`src/rtl/rx_comma_aligner.sv`:
```
// Serial-to-10b deserialiser that finds and tracks the K28.5 comma boundary.
// Bit 'a' arrives first and lands in symbol10_o[0].
//
// state  | meaning
// HUNT   | searching every bit position for a comma
// CHECK  | boundary chosen, collecting confirming aligned commas
// LOCKED | boundary confirmed, data symbols delivered at fixed phase
module rx_comma_aligner #(
    parameter int COMMA_CONFIRM = 2,
    parameter int TIMEOUT_SYMS  = 16
) (
    input  logic       clkRx_i,
    input  logic       rst_i,
    input  logic       enb_i,
    input  logic       serialIn_i,
    output logic [9:0] symbol10_o,
    output logic       symValid_o,
    output logic       k285Det_o,
    output logic       locked_o,
    output logic       alignErr_o
);
    localparam int CW = $clog2(COMMA_CONFIRM + 1);
    localparam int TW = $clog2(TIMEOUT_SYMS + 1);
    localparam logic [CW-1:0] CONF_MAX  = CW'(COMMA_CONFIRM);
    localparam logic [CW-1:0] CONF_LAST = CW'(COMMA_CONFIRM - 1);
    localparam logic [TW-1:0] TO_LAST   = TW'(TIMEOUT_SYMS - 1);
    localparam logic [9:0]    K285_RDN  = 10'h17C;
    localparam logic [9:0]    K285_RDP  = 10'h283;

    typedef enum logic [1:0] {HUNT, CHECK, LOCKED} state_t;

    state_t          state_q, state_d;
    logic [9:0]      sr_q, sr_d;
    logic [9:0]      sym_q, sym_d;
    logic [3:0]      bit_cnt_q, bit_cnt_d;
    logic [CW-1:0]   conf_q, conf_d;
    logic [TW-1:0]   to_q, to_d;
    logic            valid_q, valid_d;
    logic            k_q, k_d;
    logic            err_q, err_d;

    logic [9:0]      win;
    logic            match;
    logic            boundary;

    assign win      = {serialIn_i, sr_q[9:1]};
    assign match    = (win == K285_RDN) || (win == K285_RDP);
    assign boundary = (bit_cnt_q == 4'd9);

    always_comb begin
        state_d   = state_q;
        sr_d      = sr_q;
        sym_d     = sym_q;
        bit_cnt_d = bit_cnt_q;
        conf_d    = conf_q;
        to_d      = to_q;
        valid_d   = 1'b0;
        k_d       = 1'b0;
        err_d     = 1'b0;
        if (enb_i) begin
            sr_d      = win;
            bit_cnt_d = boundary ? 4'd0 : bit_cnt_q + 4'd1;
            // A comma anywhere in HUNT, or off-boundary once aligned, (re)sets the phase.
            if (match && (state_q == HUNT || !boundary)) begin
                sym_d     = win;
                valid_d   = 1'b1;
                k_d       = 1'b1;
                err_d     = (state_q != HUNT);
                bit_cnt_d = 4'd0;
                conf_d    = CW'(1);
                to_d      = '0;
                state_d   = (COMMA_CONFIRM == 1) ? LOCKED : CHECK;
            end else if (state_q != HUNT && boundary) begin
                sym_d   = win;
                valid_d = 1'b1;
                k_d     = match;
                if (match) begin
                    to_d = '0;
                    if (conf_q != CONF_MAX) conf_d = conf_q + CW'(1);
                    if (state_q == CHECK && conf_q == CONF_LAST) state_d = LOCKED;
                end else if (state_q == CHECK) begin
                    if (to_q == TO_LAST) begin
                        state_d = HUNT;
                        conf_d  = '0;
                        to_d    = '0;
                    end else begin
                        to_d = to_q + TW'(1);
                    end
                end
            end
        end
    end

    always_ff @(posedge clkRx_i) begin
        if (rst_i) begin
            state_q   <= HUNT;
            sr_q      <= '0;
            sym_q     <= '0;
            bit_cnt_q <= '0;
            conf_q    <= '0;
            to_q      <= '0;
            valid_q   <= 1'b0;
            k_q       <= 1'b0;
            err_q     <= 1'b0;
        end else begin
            state_q   <= state_d;
            sr_q      <= sr_d;
            sym_q     <= sym_d;
            bit_cnt_q <= bit_cnt_d;
            conf_q    <= conf_d;
            to_q      <= to_d;
            valid_q   <= valid_d;
            k_q       <= k_d;
            err_q     <= err_d;
        end
    end

    assign symbol10_o = sym_q;
    assign symValid_o = valid_q;
    assign k285Det_o  = k_q;
    assign alignErr_o = err_q;
    assign locked_o   = (state_q == LOCKED);

endmodule

```
`config.mk`:
```
export PLATFORM = ihp-sg13g2
export DESIGN_NAME = rx_comma_aligner
export DESIGN_NICKNAME = d
export VERILOG_FILES = /design/src/rtl/rx_comma_aligner.sv
export SDC_FILE = /design/constraint.sdc
export NUM_CORES = 1
export LEC_CHECK = 0
export BUFFER_PORTS_ARGS = -buffer_cell sg13g2_buf_2
export CORE_MARGIN = 18
export CORE_UTILIZATION = 50
export DETAILED_ROUTE_END_ITERATION = 6
export PLACE_DENSITY_LB_ADDON = 0.25
export REMOVE_ABC_BUFFERS = 1
export SLEW_MARGIN = 40
export SYNTH_ARGS = -nofsm -noshare
export SYNTH_HDL_FRONTEND = slang
export SYNTH_SLANG_ARGS = --single-unit
```
`constraint.sdc`:
```
create_clock -name clkRx_i -period 3.7 [get_ports clkRx_i]
set_input_delay 0.37 -clock clkRx_i [delete_from_list [all_inputs] [get_ports clkRx_i]]
set_output_delay 0.37 -clock clkRx_i [all_outputs]
set_load 0.02 [all_outputs]
```
### Word-level counts from Yosys, hierarchy flattened

Index checks and enable logic that the tools add are counted.

| storage, ports and cells | value |
|---|---|
| word-level logic and storage cells | 64 |
| bits of input ports | 4 |
| bits in registers | 36 |

| cells by class | value |
|---|---|
| $add $sub $neg | 3 |
| eq/ne operators | 10 |
| bitwise logic cells | 2 |
| mux-type cells | 23 |
| reduce and logical (&&, ||, !) cells | 17 |

Operators with widths:

| kind | count |
|---|---|
| 5-bit two-way mux | 5 |
| 10-bit two-way mux | 2 |
| 2-bit two-way mux | 10 |
| 10-bit == test (second input constant) | 1 |
| 10-bit by 9-bit == test with 1-bit output (second input constant) | 1 |
| 5-bit AND reduction | 2 |
| 4-bit two-way mux | 2 |
| 3-bit by 1-bit != test with 1-bit output (second input constant) | 2 |
| 3-bit nonzero test | 2 |
| 5-bit by 1-bit adder with 5-bit output (second input constant) | 1 |
| 5-bit by 4-bit == test with 1-bit output (second input constant) | 1 |
| 4-bit by 1-bit adder with 4-bit output (second input constant) | 1 |
| 2-bit by 1-bit == test with 1-bit output (second input constant) | 2 |
| 4-bit == test (second input constant) | 1 |
| 1-bit two-way mux | 4 |
| 2-bit nonzero test | 2 |
| 1-bit logical AND | 3 |
| 3-bit AND reduction | 1 |
| 3-bit OR reduction | 1 |
| 2-bit by 1-bit adder with 2-bit output (second input constant) | 1 |
| 2-bit == test (second input constant) | 1 |
| 2-bit zero test | 1 |
| 1-bit logical OR | 2 |
| 2-bit != test (second input constant) | 1 |
| 4 further kinds | 5 |

### Longest topological paths before layout

Gate-level depths: netlist of run 1.

| depth | value |
|---|---|
| word-level depth | 6 |
| gate-level depth with buffers | 6 |
| mapped depth without buffers | 5 |

### Worst setup path before layout of run 1

OpenSTA, ideal clock, no wires.

| timing | value |
|---|---|
| kind | input port to flip-flop |
| from | in serialIn_i |
| to | reg sym_q[0], in the netlist symbol10_o[0] |
| library setup time | 0.118 ns |
| arrival | 1.089 ns |
| cell stages on the path | 6 |
| path slack | 2.492 ns |
| required time | 3.582 ns |
| cell sequence | nand2b_1 > nor4_2 > or2_2 > a21oi_2 > buf_8 > mux2_1 |

| on the way | value |
|---|---|
| word-level cells in the longest chain between the ends | 5 |

RTL lines:

| item | RTL line | RTL |
|---|---|---|
| from (decl) | 15 | `input logic serialIn_i,` |
| 10-bit by 9-bit == test with 1-bit output or 10-bit == test (tied branches) | 47 | `assign match = (win == K285_RDN) \|\| (win == K285_RDP);` |
| 1-bit logical OR * | 47 |  |
| 1-bit logical AND * | 64 | `if (match && (state_q == HUNT \|\| !boundary)) begin` |
| 2-bit nonzero test (no line) | - |  |
| 2-bit AND reduction (no line) | - |  |
| to (signal assigned) | 108 | `sym_q <= sym_d;` |
| to (decl) | 34 | `logic [9:0] sym_q, sym_d;` |

Mark *: on every way between the ends. The rest lies on a longest branch, timed or not.
A chain may end at the register's enable or synchronous reset.

### Worst setup path in the final report of run 1

| timing | value |
|---|---|
| from | reg sr_q[3] |
| to | reg sym_q[9], in the netlist symbol10_o[9] |

| on the way | value |
|---|---|
| word-level cells in the longest chain between the ends | 5 |

RTL lines:

| item | RTL line | RTL |
|---|---|---|
| from (decl) | 33 | `logic [9:0] sr_q, sr_d;` |
| from (signal assigned) | 107 | `sr_q <= sr_d;` |
| 10-bit by 9-bit == test with 1-bit output or 10-bit == test (tied branches) | 47 |  |
| 1-bit logical OR * | 47 |  |
| 1-bit logical AND * | 64 |  |
| 2-bit nonzero test (no line) | - |  |
| 2-bit AND reduction (no line) | - |  |

Marks and branches as above.

==> reports/results.tsv, run 1 <==
metric	value	unit
post-synthesis sequential area ratio	50.7	%
root buf cell	buf_4	
worst slew pin tran	296	ps
Synth cell types	33	
LEAKAGE	174	nW
Post-Layout Cell Count	269	
status	completed	
syn avg cell area	16.7	um^2
critical path endpoint category	flop	
min Tclk post-route	1500	ps
Max-Cap Viols	0	
setup TNS	0	ps
most frequent cells in the layout	dfrbpq_1 (35), tiehi (35), nor2b_1 (25)	
CTS sink cnt	35	
Worst R2R Path Depth	6	
Hold Crit Depth	2	
top_reg_cell synth	dfrbpq_1	
clk slew on worst S/H paths	40	ps
Comb pwr share	3.0	%
worst-case vdd ir drop	1.43	mV
area added between synthesis and finish	15.4	%
Rows	21	
number of synthesized register bits	35	
crit path kind	reg2reg	
DIE AREA	14000	um^2
initial drt markers	86	
Post-CTS Hold Buffers	0	
Die Width	118	um
Worst Skew	6.28	ps
count of final hold-check violations	0	
Final Cell Area	3900	um^2
Core Region	6480	um^2
Pre-Repair DR Iteration Count	4	
overall via count from detail_route	1471	
CP arrival	1600	ps
Antenna diodes	0	
Net Sw Frac	15.1	%
crit-path leading delay family	simple AND/OR/NAND/NOR gates	
Required @ worst endpoint	3810	ps
cts repair resizes	0	
buffers added on ports	17	
Worst Path Max Fanout	8	
Setup Buffers After CTS	0	
setup violators final	0	
DP Area	3740	um^2
Die H	118	um
initial antenna violation count	0	
CP max stage delay	240	ps
grt ovf	0	
DR vias/cell	5.47	
DP HPWL	3.73	mm
H-tree depth	3	
crit path cell chain	or4_1, nor4_2, or2_2, a21oi_2, buf_1, mux2_2	
Net Sw Power	0.109	mW
GRT Util Overall	5.40	%
fraction of layout cells with a size suffix above 1	11.9	%
DR WL/cell	18.5	um
Post-Synthesis Cells	202	
Routed WL	4.97	mm
Final Util	60.2	%
fill count	360	
Tcrit/Tclk final	40.4	%
placed cells	255	
startpoint types	flop	
CTS tree	done	
largest net degree at the start of global routing	9	
Clock Tree Buf Depth	2	
vias in the first global route	1483	
insertion delay to the later sink of the worst-skew pair	230	ps
first-pass GRT wire length	8.28	mm
post-route ant nets	0	
fmax	668	MHz
Yosys warnings	1	
Starting Density	52.2	%
DRC errors left	0	
PD cells	185	nW/um^2
Max Slew Vio Count	0	
Hold Crit Class	in2reg	
Internal	0.613	mW
tap cells	0	
Num CTS Buffers	9	
Final GP Congestion	0.452	
CP max-delay cell	nor4_2	
sequential fraction of design power	71.4	%
WP depth	6	
Total Nets Final	270	
Mapped Area	3380	um^2
RSZ-0062 raised after global routing	false	
Slew HR	88.2	%
clock power share	25.6	%
CP Buf/Inv Count	1	
max-fanout violation count	0	
I/O pin cnt	18	
-- worst register-to-register path, delay by kind of cell, from the launching register on --
| family | cells | stage delay (ps) |
|---|---|---|
| simple gates | 3 | 650 |
| buf+inv | 1 | 220 |
| compound gates | 1 | 100 |
| flops | 1 | 210 |
| mux | 1 | 190 |
-- sequential cells by signal, indices dropped and copies added (netlist names) --
register / cells
to_q: 5
k285Det_o: 1
bit_cnt_q: 4
sr_q: 9
symValid_o: 1
conf_q: 2
state_q: 2
symbol10_o: 10
alignErr_o: 1
-- synth_stat cells, types with 2 or more instances --
master / count / area (um^2)
a221oi_1: 2 / 29.0
nor2b_1: 25 / 227
inv_1: 5 / 27.2
nor4_1: 4 / 43.5
buf_1: 5 / 36.3
and2_1: 4 / 36.3
a21oi_1: 16 / 145
nand2_1: 23 / 167
buf_4: 2 / 29.0
nor3_1: 8 / 72.6
nand3_1: 6 / 54.4
nor4_2: 2 / 43.5
nor2_1: 15 / 109
a21o_1: 2 / 25.4
xor2_1: 2 / 29.0
nand2b_1: 10 / 90.7
mux2_1: 10 / 181
or4_1: 2 / 29.0
buf_8: 2 / 47.2
o21ai_1: 10 / 90.7
dfrbpq_1: 35 / 1710
-- stage by stage --
step	setup slack, ps	power, mW	hold WS [ps]
after floorplan	2440	0.532	291
final	2200	0.722	328
after global routing	2110	0.744	314
after global placement	2180	0.542	317
after detailed placement	2150	0.543	319
after CTS	2200	0.726	323
-- power groups by stage --
| stage | sequential, mW | combinational (mW) | clock, mW |
|---|---|---|---|
| after floorplan | 0.522 | 0.0101 | 0 |
| after global placement | 0.522 | 0.0207 | 0 |
| after detailed placement | 0.522 | 0.0210 | 0 |
| after CTS | 0.515 | 0.0211 | 0.190 |
| after global routing | 0.515 | 0.0245 | 0.204 |
| final | 0.515 | 0.0216 | 0.185 |
-- final timing paths --
kind / from / end / slack [ps]
max: sr_q[3] / symbol10_o[9] / 2200
min: rst_i / to_q[0] / 330
max reg2reg: sr_q[3] / symbol10_o[9] / 2200
min reg2reg: to_q[3] / to_q[3] / 330
-- routing by layer --
layer   routed length, um  track usage (%)
Metal4                122                0
Metal3               2340             8.66
Metal2               2510             13.5
Metal5                  0                0
-- kinds of logic (layout without fill, tap and decap cells) --
family	count (synthesis)	count (layout)	share of synthesized area [%]
xor gates and xnor gates	3	3	1.29
and+or+nand+nor	105	105	27.9
buffers and inverters	15	48	4.56
muxes	11	11	5.96
AOI/OAI and AO/OA	32	32	9.34
DFF	35	35	50.7
other	1	35	0.215
-- area by class of cell --
type | count | area [um^2] | area share (%)
multi-input cells | 151 | 1500 | 38.6
clock inverters | 5 | 27.2 | 0.698
repair buffers | 29 | 241 | 6.19
clock buffers | 9 | 131 | 3.35
tie cells | 35 | 254 | 6.51
flip-flops and latches | 35 | 1710 | 44.0
inverters | 5 | 27.2 | 0.698
Note: power is estimated with default switching activity, not from simulation.
==> run 2, diff against run 1 <==
- ABC_AREA: default -> 1
- clock period: 3.7 -> 1.5 ns (I/O delays scaled with it)
==> run 2 against run 1 <==
  * Sequential cell count unchanged
  * Maximum frequency up 17%
  * Sequential power grew to 2.5 times the previous value
  * Clock power rose by 150%
  * Count of clock-buffer cells in the layout unchanged
  * Via count grew 1.7%
  * Final cell count rose by 7.4%
  * Setup slack lost 2000 ps
  * Combinational power rose to 3.3 times the previous value
  * Synthesized area is 3.7% lower
  * Core utilization shrank 0.059 points
  * Critical path depth up 1
  * Critical endpoint is now symbol10_o[3]
  * Largest power group unchanged
==> reports/results.tsv, run 2 <==
metric	value	unit	change
status	completed		
Rows	21		unchanged
LEAKAGE	170	nW	-2.0%
crit path cell chain	inv_2, nand4_1, nor2_2, o21ai_1, buf_1, buf_1, a21oi_1		
Compound-Gate Fraction of Synth Area	14.7	%	+5.3 points
initial drt markers	66		-23%
area added between synthesis and finish	17.5	%	
I/O pin cnt	18		unchanged
H-tree depth	3		unchanged
Required @ worst endpoint	1600	ps	-2210 ps
CP max stage delay	220	ps	-20 ps
Worst Path Max Fanout	7		-1
setup TNS	0	ps	unchanged
total power	1.83	mW	+150%
Final GP Congestion	0.483		+6.7%
worst hold start	rst_i		
Hold Crit Class	in2reg		
worst-case vdd ir drop	4.00	mV	+180%
fraction of layout cells with a size suffix above 1	15.6	%	+3.7 points
buffers added on ports	17		unchanged
cts repair resizes	0		unchanged
Clock Tree Buf Depth	2		unchanged
DR vias/cell	5.18		-5.3%
Post-Layout Cell Count	289		+7.4%
main combinational cell family by area after synthesis	simple AND/OR/NAND/NOR gates		
GRT Util Overall	5.68	%	+0.28 points
area share of xor/xnor cells in the synthesized design	0.891	%	-0.40 points
Routed WL	5.05	mm	+1.6%
clk slew on worst S/H paths	40	ps	about the same
DRC errors left	0		unchanged
Largest register FFs	10		unchanged
top_reg_cell synth	dfrbpq_1		
DR WL/cell	17.5	um	-5.4%
critical path endpoint category	flop		
fill count	362		+0.56%
tap cells	0		unchanged
Max-Cap Viols	0		unchanged
post-route ant nets	0		unchanged
top cells by count, synth	dfrbpq_1 (35), nand2_1 (29), a21oi_1 (28), inv_1 (26), nor2_1 (23)		
DP HPWL	3.82	mm	+2.5%
Post-CTS Hold Buffers	0		unchanged
Max Slew Vio Count	0		unchanged
Worst R2R Path Depth	7		+1
insertion delay to the later sink of the worst-skew pair	220	ps	about the same
Mapped Area	3260	um^2	-3.7%
largest cells by area after synthesis	dfrbpq_1 (53%), a21oi_1 (7.8%), nand2_1 (6.5%)		
RSZ-0062 raised after global routing	false		
CTS sink cnt	35		unchanged
overall via count from detail_route	1496		+1.7%
Pre-Repair DR Iteration Count	4		unchanged
setup violators final	0		unchanged
PD cells	477	nW/um^2	+160%
Synth cell types	24		-27%
Slew HR	90.7	%	+2.5 points
Hold Crit Depth	2		unchanged
CP max-delay cell	nand4_1		
DIE AREA	13600	um^2	-2.5%
Num CTS Buffers	9		unchanged
CP Buf/Inv Count	3		+2
Reg2Reg Setup Slack	220	ps	-1980 ps
Setup Buffers After CTS	0		unchanged
vias in the first global route	1539		+3.8%
Post-Synthesis Cells	221		+9.4%
startpoint types	flop		
Die H	117	um	-1.3%
initial antenna violation count	0		unchanged
most numerous cell on the critical path	buf_1		
Total Nets Final	290		+7.4%
Die Width	117	um	-1.3%
root buf cell	buf_4		
CTS tree	done		
syn avg cell area	14.7	um^2	-12%
placed cells	275		+7.8%
count of final hold-check violations	0		unchanged
Yosys warnings	1		unchanged
grt ovf	0		unchanged
Synth area leader	dfrbpq_1		
R2R Path Start	bit_cnt_q[2]		
post-synth top area share	52.6	%	+1.9 points
fmax	782	MHz	+17%
most frequent cells in the layout	dfrbpq_1 (35), tiehi (35), inv_1 (31)		
number of synthesized register bits	35		unchanged
max-fanout violation count	0		unchanged
most frequent cell after synthesis	dfrbpq_1		
first-pass GRT wire length	8.62	mm	+4.1%
crit path kind	reg2reg		
Tcrit/Tclk final	85.3	%	+45 points
Core Region	6360	um^2	-1.8%
Worst Skew	4.95	ps	-1.33 ps
largest net degree at the start of global routing	9		unchanged
min Tclk post-route	1280	ps	-217 ps
crit-path leading delay family	simple AND/OR/NAND/NOR gates		
worst slew pin tran	234	ps	-62.0 ps
post-synthesis simple-gate area fraction	23.8	%	-4.1 points
CP arrival	1380	ps	-220 ps
Final Util	60.1	%	about the same
Antenna diodes	0		unchanged
mux cell area share after synthesis	0	%	-6.0 points
Hold EP	to_q[2]		
Starting Density	51.2	%	-1.0 points
Reg-to-Reg End	symbol10_o[3]		
post-synthesis sequential area ratio	52.6	%	+1.9 points
## run 2: changes by cell type after synthesis, moves of 9 or more
cell	before	now
o21ai_1	10	22
a21oi_1	16	28
inv_1	5	26
nor2b_1	25	5
mux2_1	10	0
nand2_2	0	9
nand2b_1	10	0
## run 2: metrics by stage
step / area [um^2] / hold WS, ps / setup slack, ps
2_1_floorplan: 3440 / 203 / 171
3_3_place_gp: 3670 / 274 / 273
3_5_place_dp: 3670 / 280 / 226
4_1_cts: 3830 / 85.5 / 203
5_1_grt: 3830 / 81.5 / 73.7
6_report: 3830 / 85.9 / 220
## run 2: final cells by class
class	count	area (um^2)	share of cell area, %
Tie cell	35	254	6.64
Sequential cell	35	1710	44.8
Inverter	32	192	5.03
Multi-Input combinational cell	146	1280	33.5
Clock buffer	9	131	3.41
Clock inverter	5	27.2	0.711
Timing Repair Buffer	27	227	5.93
## run 2: worst max-delay path by stage
stage | to | startpoint | slack [ps] | depth (start not counted)
after detailed placement | symbol10_o[0] | bit_cnt_q[2] | 230 | 7
after global routing | symbol10_o[1] | bit_cnt_q[2] | 70 | 7
after global placement | symbol10_o[8] | bit_cnt_q[2] | 270 | 7
final | symbol10_o[3] | bit_cnt_q[2] | 220 | 7
after floorplan | symbol10_o[0] | sr_q[3] | 170 | 8
after CTS | symbol10_o[0] | bit_cnt_q[2] | 200 | 7
## run 2: cells by family (layout without fill, tap and decap cells)
family,Yosys count,count (layout)
flip-flops,35,35
buffers and inverters,39,73
other,1,35
AO/OA/AOI/OAI,52,52
XOR/XNOR,2,2
AND/OR/NAND/NOR,92,92
## run 2: report_power, final
part           total (mW)  internal (mW)  switching (mW)
Sequential           1.30           1.28          0.0153
Clock               0.456          0.230           0.227
Combinational      0.0721         0.0215          0.0506
## run 2: routing by layer
layer	track usage, %	wire length, um	vias to the layer above
Metal5	0	0	-
Metal4	0	103	0
Metal3	8.60	2250	17
Metal2	15.0	2700	636
Metal1	-	-	843
## run 2: worst reg2reg max path: stages, from the launching register on
cell      delay, ps
dfrbpq_1        190
inv_2            40
nand4_1         220
nor2_2          180
o21ai_1         140
buf_1           150
buf_1           150
a21oi_1          90
==> run 3, diff against run 2 <==
- CTS_BUF_LIST: default -> sg13g2_buf_16
==> run 3 against run 2 <==
  * Worst hold slack improved by 65 ps
  * Largest cell class unchanged
  * Critical endpoint is now symbol10_o[8]
  * Non-clock buffer count unchanged
  * Cell area grew 7.3%
  * Core utilization increased by 4.4 points
==> reports/results.tsv, run 3 (synthesis gave the netlist of run 2 again) <==
metric	value	unit	change
startpoint types	flop		
R2R Path Start	bit_cnt_q[2]		
crit path kind	reg2reg		
global routing's busiest layer	Metal2		
fmax	777	MHz	-0.56%
DR vias/cell	5.20		+0.47%
Die Width	117	um	unchanged
buffers added on ports	17		unchanged
CP max stage delay	220	ps	about the same
Slew HR	90.7	%	about the same
Core Region	6360	um^2	unchanged
dpl ws	226	ps	unchanged
status	completed		
initial drt markers	65		-1.5%
Metal3 WL post-DR	2.24	mm	-0.40%
Final Cell Area	4100	um^2	+7.3%
Required @ worst endpoint	1530	ps	-70 ps
Rows	21		unchanged
Largest register FFs	10		unchanged
CP startpoint	bit_cnt_q[2]		
worst-case vdd ir drop	4.66	mV	+16%
grt Metal3 use	8.70	%	+0.10 points
Tcrit/Tclk final	85.8	%	+0.48 points
Post-CTS Hold Buffers	0		unchanged
fraction of layout cells with a size suffix above 1	15.6	%	unchanged
Setup WS post-layout	213	ps	-7.20 ps
first-pass GRT wire length	8.77	mm	+1.8%
DP Area	3670	um^2	unchanged
Setup Buffers After CTS	0		unchanged
Pre-Repair DR Iteration Count	4		unchanged
fill count	329		-9.1%
Num CTS Buffers	9		unchanged
Max Slew Vio Count	0		unchanged
DR WL/cell	17.7	um	+1.4%
H-tree depth	3		unchanged
DP HPWL	3.82	mm	unchanged
Final Util	64.5	%	+4.4 points
Starting Density	51.2	%	unchanged
CP max-delay cell	nand4_1		
Reg2Reg Setup Slack	210	ps	about the same
Post-Layout Cell Count	289		unchanged
critical path endpoint category	flop		
max-fanout violation count	0		unchanged
Total Nets Final	290		unchanged
Routed WL	5.12	mm	+1.4%
wire length on Metal2	2.81	mm	+4.2%
LEAKAGE	165	nW	-3.1%
Hold Crit Class	in2reg		
Final GP Congestion	0.483		unchanged
cts repair resizes	0		unchanged
setup TNS	0	ps	unchanged
vias in the first global route	1562		+1.5%
most numerous cell on the critical path	buf_1		
area added between synthesis and finish	26.0	%	
CTS sink cnt	35		unchanged
GR Util Metal4	0	%	unchanged
Worst R2R Path Depth	7		unchanged
CP arrival	1320	ps	-60 ps
DRC errors left	0		unchanged
I/O pin cnt	18		unchanged
post-route ant nets	0		unchanged
clk slew on worst S/H paths	20	ps	-20 ps
worst slew pin tran	234	ps	-0.264 ps
insertion delay to the later sink of the worst-skew pair	160	ps	-60 ps
overall via count from detail_route	1503		+0.47%
Max-Cap Viols	0		unchanged
Worst Skew	1.81	ps	-3.13 ps
tap cells	0		unchanged
Antenna diodes	0		unchanged
count of final hold-check violations	0		unchanged
Metal2 Usage GRT	15.3	%	+0.31 points
Clock Tree Buf Depth	2		unchanged
initial antenna violation count	0		unchanged
Die H	117	um	unchanged
root buf cell	buf_16		
largest net degree at the start of global routing	9		unchanged
DIE AREA	13600	um^2	unchanged
WL Metal4	69	um	-33%
setup violators final	0		unchanged
Worst Path Max Fanout	7		unchanged
Hold EP	to_q[2]		
placed cells	275		unchanged
crit path cell chain	inv_2, nand4_1, nor2_2, o21ai_1, buf_1, buf_1, a21oi_1		
GRT Util Overall	5.77	%	+0.097 points
worst hold start	rst_i		
grt ovf	0		unchanged
Reg-to-Reg End	symbol10_o[8]		
most frequent cells in the layout	dfrbpq_1 (35), tiehi (35), inv_1 (31)		
CTS tree	done		
min Tclk post-route	1290	ps	+7.20 ps
RSZ-0062 raised after global routing	false		
PD cells	630	nW/um^2	+32%
Hold Crit Depth	2		unchanged
## run 3: cell types whose count changed in the layout (fill, tap and decap cells not counted)
cell and change:
buf_16 +9, buf_4 -9
## run 3: cell type report
class / count / area, um^2 / share of cell area [%]
tie: 35 / 254 / 6.19
inverter: 32 / 192 / 4.69
timing repair buffer: 27 / 227 / 5.53
clock inverter: 5 / 27.2 / 0.663
multi-input combinational: 146 / 1280 / 31.2
clock buffer: 9 / 408 / 9.95
sequential: 35 / 1710 / 41.8
## run 3: per-stage QoR
| stage | total power [mW] | hold WS [ps] |
|---|---|---|
| 2_1_floorplan | 1.36 | 203 |
| 3_3_place_gp | 1.38 | 274 |
| 3_5_place_dp | 1.38 | 280 |
| 4_1_cts | 2.60 | 150 |
| 5_1_grt | 2.65 | 149 |
| 6_report | 2.59 | 150 |
## run 3: critical path, delay by kind of cell, from the launching register on
kind / cells / cell delay, ps
buffers and inverters: 3 / 340
AO/OA/AOI/OAI: 2 / 240
flip-flops: 1 / 180
AND/OR/NAND/NOR: 2 / 390
## run 3: worst max path at each step
stage	endpoint	slack (ps)	depth (start not counted)
6_report	symbol10_o[8]	210	7
5_1_grt	conf_q[1]	90	11
4_1_cts	symbol10_o[8]	210	7
3_5_place_dp	symbol10_o[0]	230	7
3_3_place_gp	symbol10_o[8]	270	7
2_1_floorplan	symbol10_o[0]	170	8
## run 3: where the power goes
part / switching (mW) / total [mW] / internal, mW
combinational: 0.0505 / 0.0721 / 0.0215
sequential: 0.0152 / 1.30 / 1.29
clock: 0.330 / 1.21 / 0.880
total: 0.396 / 2.59 / 2.19
## run 3: metal layers
metal   part of all wire (%)  vias to the layer above
Metal1                     -                      842
Metal2                    55                      643
Metal3                    44                       18
Metal4                   1.3                        0
Metal5                     0                        -
